File: src/rtl/warp_issue_unit.sv
// Warp issue unit: fetches instruction words, decodes them and broadcasts one
// instruction per cycle to all functional-unit lanes. It then waits for the
// active lanes to complete and pulses done.
module warp_issue_unit #(
    parameter int unsigned NUM_THREADS = 4,
    parameter int unsigned IMEM_AW     = 8
) (
    input  logic                   clk,
    input  logic                   rst,
    input  logic                   start,
    input  logic [IMEM_AW-1:0]     base_pc,
    input  logic [5:0]             thread_count,
    output logic                   imem_rd_en,
    output logic [IMEM_AW-1:0]     imem_addr,
    input  logic [31:0]            imem_rdata,
    output logic [2:0]             type_instruction,
    output logic [4:0]             regnum_1,
    output logic [4:0]             regnum_2,
    output logic [4:0]             dest_reg,
    output logic [5:0]             shammt,
    output logic [NUM_THREADS-1:0] is_active,
    input  logic [NUM_THREADS-1:0] thread_complete,
    output logic                   busy,
    output logic                   done,
    output logic                   pc_overflow
);

    localparam logic [2:0]         OP_HALT = 3'b111;
    localparam logic [IMEM_AW-1:0] PC_MAX  = '1;

    typedef enum logic [1:0] {IDLE, RUN, DRAIN, DONE} state_t;

    state_t               state;
    logic [IMEM_AW-1:0]   pc;           // next address to fetch
    logic                 fetch_valid;  // imem_rdata holds a word to decode this cycle
    logic                 fetch_end;    // last address already fetched; pc must not wrap
    logic [5:0]           count_clamped;
    logic [NUM_THREADS-1:0] start_mask;

    // Low byte of each instruction word carries no decoded field.
    logic unused_rdata;
    assign unused_rdata = ^imem_rdata[7:0];

    // Clamp the requested thread count and build the lane-enable mask.
    always_comb begin
        count_clamped = thread_count;
        if (thread_count > 6'(NUM_THREADS)) begin
            count_clamped = 6'(NUM_THREADS);
        end
        start_mask = '0;
        for (int i = 0; i < int'(NUM_THREADS); i++) begin
            start_mask[i] = (6'(i) < count_clamped);
        end
    end

    // Sequencer FSM with all outputs registered; decoded fields fall back to NOP
    // every cycle unless a fetched word is issued on this edge.
    always_ff @(posedge clk or posedge rst) begin
        if (rst) begin
            state            <= IDLE;
            pc               <= '0;
            fetch_valid      <= 1'b0;
            fetch_end        <= 1'b0;
            imem_rd_en       <= 1'b0;
            imem_addr        <= '0;
            type_instruction <= OP_HALT;
            regnum_1         <= '0;
            regnum_2         <= '0;
            dest_reg         <= '0;
            shammt           <= '0;
            is_active        <= '0;
            busy             <= 1'b0;
            done             <= 1'b0;
            pc_overflow      <= 1'b0;
        end else begin
            type_instruction <= OP_HALT;
            regnum_1         <= '0;
            regnum_2         <= '0;
            dest_reg         <= '0;
            shammt           <= '0;
            imem_rd_en       <= 1'b0;
            imem_addr        <= '0;
            fetch_valid      <= 1'b0;
            done             <= 1'b0;

            case (state)
                IDLE: begin
                    if (start) begin
                        pc_overflow <= 1'b0;
                        if (count_clamped == 6'd0) begin
                            state <= DONE;
                            done  <= 1'b1;
                        end else begin
                            // First fetch goes out on the start edge itself.
                            state      <= RUN;
                            busy       <= 1'b1;
                            is_active  <= start_mask;
                            imem_rd_en <= 1'b1;
                            imem_addr  <= base_pc;
                            pc         <= base_pc + 1'b1;
                            fetch_end  <= (base_pc == PC_MAX);
                        end
                    end
                end

                RUN: begin
                    if (fetch_valid && imem_rdata[31:29] == OP_HALT) begin
                        // Issue HALT; the word still in flight is dropped.
                        type_instruction <= imem_rdata[31:29];
                        regnum_1         <= imem_rdata[28:24];
                        regnum_2         <= imem_rdata[23:19];
                        dest_reg         <= imem_rdata[18:14];
                        shammt           <= imem_rdata[13:8];
                        state            <= DRAIN;
                    end else if (!fetch_valid && !imem_rd_en && fetch_end) begin
                        // Ran off the top of memory without a HALT: forced NOP/HALT.
                        pc_overflow <= 1'b1;
                        state       <= DRAIN;
                    end else begin
                        if (fetch_valid) begin
                            type_instruction <= imem_rdata[31:29];
                            regnum_1         <= imem_rdata[28:24];
                            regnum_2         <= imem_rdata[23:19];
                            dest_reg         <= imem_rdata[18:14];
                            shammt           <= imem_rdata[13:8];
                        end
                        fetch_valid <= imem_rd_en;
                        if (!fetch_end) begin
                            imem_rd_en <= 1'b1;
                            imem_addr  <= pc;
                            pc         <= pc + 1'b1;
                            fetch_end  <= (pc == PC_MAX);
                        end
                    end
                end

                DRAIN: begin
                    if ((thread_complete & is_active) == is_active) begin
                        state     <= DONE;
                        done      <= 1'b1;
                        busy      <= 1'b0;
                        is_active <= '0;
                    end
                end

                DONE: begin
                    state     <= IDLE;
                    fetch_end <= 1'b0;
                end

                default: state <= IDLE;
            endcase
        end
    end

endmodule

File: config.mk
export PLATFORM = asap7
export DESIGN_NAME = warp_issue_unit
export DESIGN_NICKNAME = d
export VERILOG_FILES = /design/src/rtl/warp_issue_unit.sv
export SDC_FILE = /design/constraint.sdc
export NUM_CORES = 1
export LEC_CHECK = 0
export BUFFER_PORTS_ARGS = -buffer_cell BUFx2_ASAP7_75t_R
export CAP_MARGIN = 20
export CORE_ASPECT_RATIO = 0.9
export CORE_UTILIZATION = 54
export CORNER = TC
export DETAILED_ROUTE_END_ITERATION = 16
export GPL_ROUTABILITY_DRIVEN = 0
export PLACE_DENSITY = 0.88
export SLEW_MARGIN = 5
export SYNTH_ARGS = -nofsm -noshare
export SYNTH_HDL_FRONTEND = slang
export SYNTH_SLANG_ARGS = --single-unit
File: constraint.sdc
# times in ps, capacitances in fF
create_clock -name clk -period 420 [get_ports clk]
set_input_delay 21 -clock clk [delete_from_list [all_inputs] [get_ports clk]]
set_output_delay 21 -clock clk [all_outputs]
set_load 1 [all_outputs]
* Word-level counts from Yosys, hierarchy flattened
Index checks and enable logic that the tools add are counted.
Storage, ports and cells: register bits 52, input port bits 53, word-level logic and storage cells 123
Operators by class: add/sub/neg operators 2, order comparisons 5, eq/ne operators 15, muxes and demuxes 70, bitwise gates (word level) 1, reductions and logical operators 15
Operators with widths (number):
- $mux W8 | 10
- $mux W5 | 12
- $pmux W8 S2 | 2
- $mux W6 | 5
- $mux W1 | 22
- $add A8 B1 Y8 const B | 2
- $eq A8 B8 Y1 const B | 2
- $ne A2 B2 Y1 const B | 7
- $lt A1 B6 Y1 const A | 2
- $lt A2 B6 Y1 const A | 2
- $mux W3 | 4
- $mux W4 | 3
- $mux W2 | 5
- $pmux W1 S2 | 4
- $pmux W2 S4 | 1
- $pmux W4 S2 | 1
- $reduce_and A4 Y1 | 2
- $gt A6 B3 Y1 const B | 1
- $logic_not A6 Y1 | 1
- $reduce_and A6 Y1 | 1
- $reduce_and A5 Y1 | 1
- $and A4 B4 Y4 | 1
- $eq A2 B2 Y1 const B | 2
- $eq A4 B4 Y1 | 1
- 10 further kinds | 14

* Logic depth before layout (Yosys ltp)
depth in word-level cells 6, depth in mapped cells 8

* Least setup slack after synthesis
Ideal clock, no wire load.
kind reg2reg, start point reg state[0], end point reg pc[7], arrival 270.2 ps, data required time 401.2 ps, setup slack 131.0 ps, cell stages (with the launch flop) 9, period minus slack after synthesis 289.0 ps, path through DFFASRHQNx1 > INVx1 > AND2x2 > AND3x1 > NOR2x2 > INVx4 > AND3x1 > AND3x1 > OR4x1
On the way: longest elaborated chain between the ends 3, elaborated cells on any way between the ends 10
Ends and longest elaborated chain:
- start: declaration | line 33 | state_t state;
- start signal: assignment | line 60 | state <= IDLE;
- start signal: assignment | line 91 | state <= DONE;
- start signal: assignment | line 95 | state <= RUN;
- $eq A2 B1 Y1 / $logic_not A2 Y1 (equally long branches) | line 86 | case (state)
- $ne A2 B2 Y1 (no source line) / $reduce_bool A2 Y1 (equally long branches)
- $reduce_and A6 Y1 (no source line)
- end signal: assignment | line 100 | pc <= base_pc + 1'b1;
- end signal: assignment | line 131 | pc <= pc + 1'b1;
- end: declaration | line 34 | logic [IMEM_AW-1:0] pc;
Parallel ways exist; a longest one is shown, timed or not. A chain may end at the register's enable or synchronous reset.

* Worst setup path after layout
start point reg state[1], end point reg pc[5]
The elaborated chain is that of the path after synthesis.

==> results.cfg <==
[power]
power_leakage_uw = 0.0379
p_per_area_nw_per_um2 = 9860
ir_drop_v = 0.00303

[routing]
wl_per_cell_um = 1.77
drtIter0Drc = 89
wl_m2_um = 287
ant_nets = 0
drc = 0
via_count = 3403
dr.pass1.iters = 4
avgViaCountPerCell = 6.29
routed.top_layer = M5
wl_um = 957
m4_length_um = 144
m3WireLength_um = 495

[worst_setup_path]
path_common_cell = OR4x1
cp_num_cells = 6
worst_path_largest_cell_delay_ps = 103
cp_cell_sequence = INVx1, OR4x1, AO22x1, NOR2x1, OR4x1, AND5x1
end_kind = flip-flop
crit_family = simple AND/OR/NAND/NOR gates
startpoint_type = flip-flop
cp.arrival_ps = 393
worst_path_max_delay_cell = DFFASRHQNx1
cp.buffers_inverters = 1
path_max_fanout = 11
r2r_cells = 6
cp.required_ps = 464
critPathKind = flip-flop to flip-flop

[floorplanning]
die_area_um2 = 105
core_region_area_um2 = 65.3
io_pins = 93
initial_utilization_pct = 56.5
rows = 28
die_w_um = 10.7
chipHeight_um = 9.84

[sta]
period_minus_slack_ps = 349
setup_slack_ps = 71.0
fmax_ghz = 2.87
hold_ws_ps = 1.70
slew_headroom_pct = 66.0
slew_viol_final = 0
rsz0062_at_grt = false
tns_ps = 0
clock_skew_ps = 8.29
hold_viol = 0
min_period_over_period_pct = 83.1
worst_slew_pin_slew_ps = 109
setup_viol = 0

[layout]
area_growth_pct = 46.0
fin_area_um2 = 53.9
final_cells = 541
largestRegisters = imem_addr x8, pc x8, shammt x6
nNetsFinal = 537
drive_gt1_share_pct = 44.5
antenna_cells = 0
n_fill_cell = 250

[placement]
detailed_place.area_um2 = 46.6
portBuffers = 84
post-place-ws_ps = 81.0
post-dp-hpwl_um = 587
dp.cells = 446

[global_route]
grt_pass1_vias = 3163
gr-total-overflow = 0
grt_max_degree = 30
grt_usage_pct = 10.9
grt_pass1_wl_mm = 1.50

[yosys]
post-synth-top-count-cell = INVx1
yosysTopAreaCell = DFFASRHQNx1
syn_area_um2 = 36.9
avgSynthCellArea_um2 = 0.143
synth_top_area_share_pct = 53.4
synth.cells.most_frequent = 61 x INVx1, 52 x DFFASRHQNx1, 29 x AND3x1
ys_seq_area_share_pct = 53.4
synth_cell_type_count = 32
syn_inst = 259
synthArstFlopShare_pct = 100
ys_ff_latch = 52
yosysWarningCount = 1
synthTopCellsByArea = DFFASRHQNx1 53%, INVx1 7.2%, AND3x1 6.9%, NAND2x1 3.6%, AO32x1 3.2%
synth_top_flop_cell = DFFASRHQNx1

[clocking]
clk_latency_ps = 61
root_buffer = BUFx2
tritoncts = done
cts_buffers = 5
clkTransAtPathRegs_ps = 54
clock_sinks = 52
cts_max_path_buffers = 2
cts_setup_buffers = 0
ctsHtreeMaxLevel = 2

[run]
max_cap_viol_count = 0

[outcome]
status = finished, final reports clean

[hold_path]
min_path_cells = 5
hold_class = primary input to flip-flop
-- kinds of logic after synthesis --
logic type	share of synthesized area, %
AND/OR/NAND/NOR	22.0
buffers and inverters	9.64
AO/OA/AOI/OAI	14.0
flip-flops	53.4
other	0.118
XOR/XNOR	0.869
-- layer usage --
layer / global-route usage, % / vias up
M4: 4.23 / 35
M1: - / 1258
M2: 22.8 / 1789
M5: 2.70 / 0
M7: 0 / -
M6: 0 / 0
M3: 23.4 / 321
-- cell usage in the layout (no fill, tap or decap), drive strengths merged, types with 3 or more instances in the layout --
cell type / synthesis / final
BUF: 10 / 182
INV: 62 / 64
DFFASRHQN: 52 / 52
TIEHI: 1 / 52
AND3: 29 / 29
NAND2: 15 / 15
AO32: 10 / 10
NOR2: 9 / 9
OR4: 8 / 8
OR3: 8 / 8
AO21: 8 / 8
OA21: 8 / 8
AND2: 7 / 7
OA211: 5 / 5
AO22: 5 / 5
AND4: 4 / 4
OR2: 3 / 3
-- report_power, final --
| group | internal (µW) | switching (µW) |
|---|---|---|
| logic | 125 | 138 |
| registers | 166 | 31.3 |
| clock network | 17.6 | 53.4 |
-- repair_timing --
item	in CTS	in global routing
resized for setup	0	0
hold buffers	80	7
hold endpoints to repair	59	7
-- final timing paths --
check,slack (ps),end,startpoint
min in group asynchronous,4,shammt[4],rst
max in group asynchronous,308,done,rst
min,2,pc[0],base_pc[0]
max,71,pc[5],state[1]
max reg2reg,71,pc[5],state[1]
min reg2reg,68,pc[0],pc[0]
-- stage by stage --
step / util [%] / power [µW]
after floorplan: - / 397
after global placement: 71.4 / 443
after detailed placement: 71.4 / 448
after CTS: 81.7 / 526
after global routing: 82.5 / 547
final: 82.5 / 532
-- cell type report --
cell class	instances	area, µm²	share of cell area (%)
sequential	52	19.7	36.6
multi-input combinational	134	13.6	25.2
timing repair buffer	177	13.0	24.1
inverter	62	2.77	5.14
tie	52	2.27	4.22
tap	56	1.63	3.03
clock inverter	3	0.539	1.00
clock buffer	5	0.365	0.676
-- worst register-to-register path: stages (launching register included) --
cell	delay, ps
DFFASRHQNx1	103
INVx1	45
OR4x1	56
AO22x1	44
NOR2x1	23
OR4x1	21
AND5x1	41
Note: power is estimated with default switching activity, not from simulation.
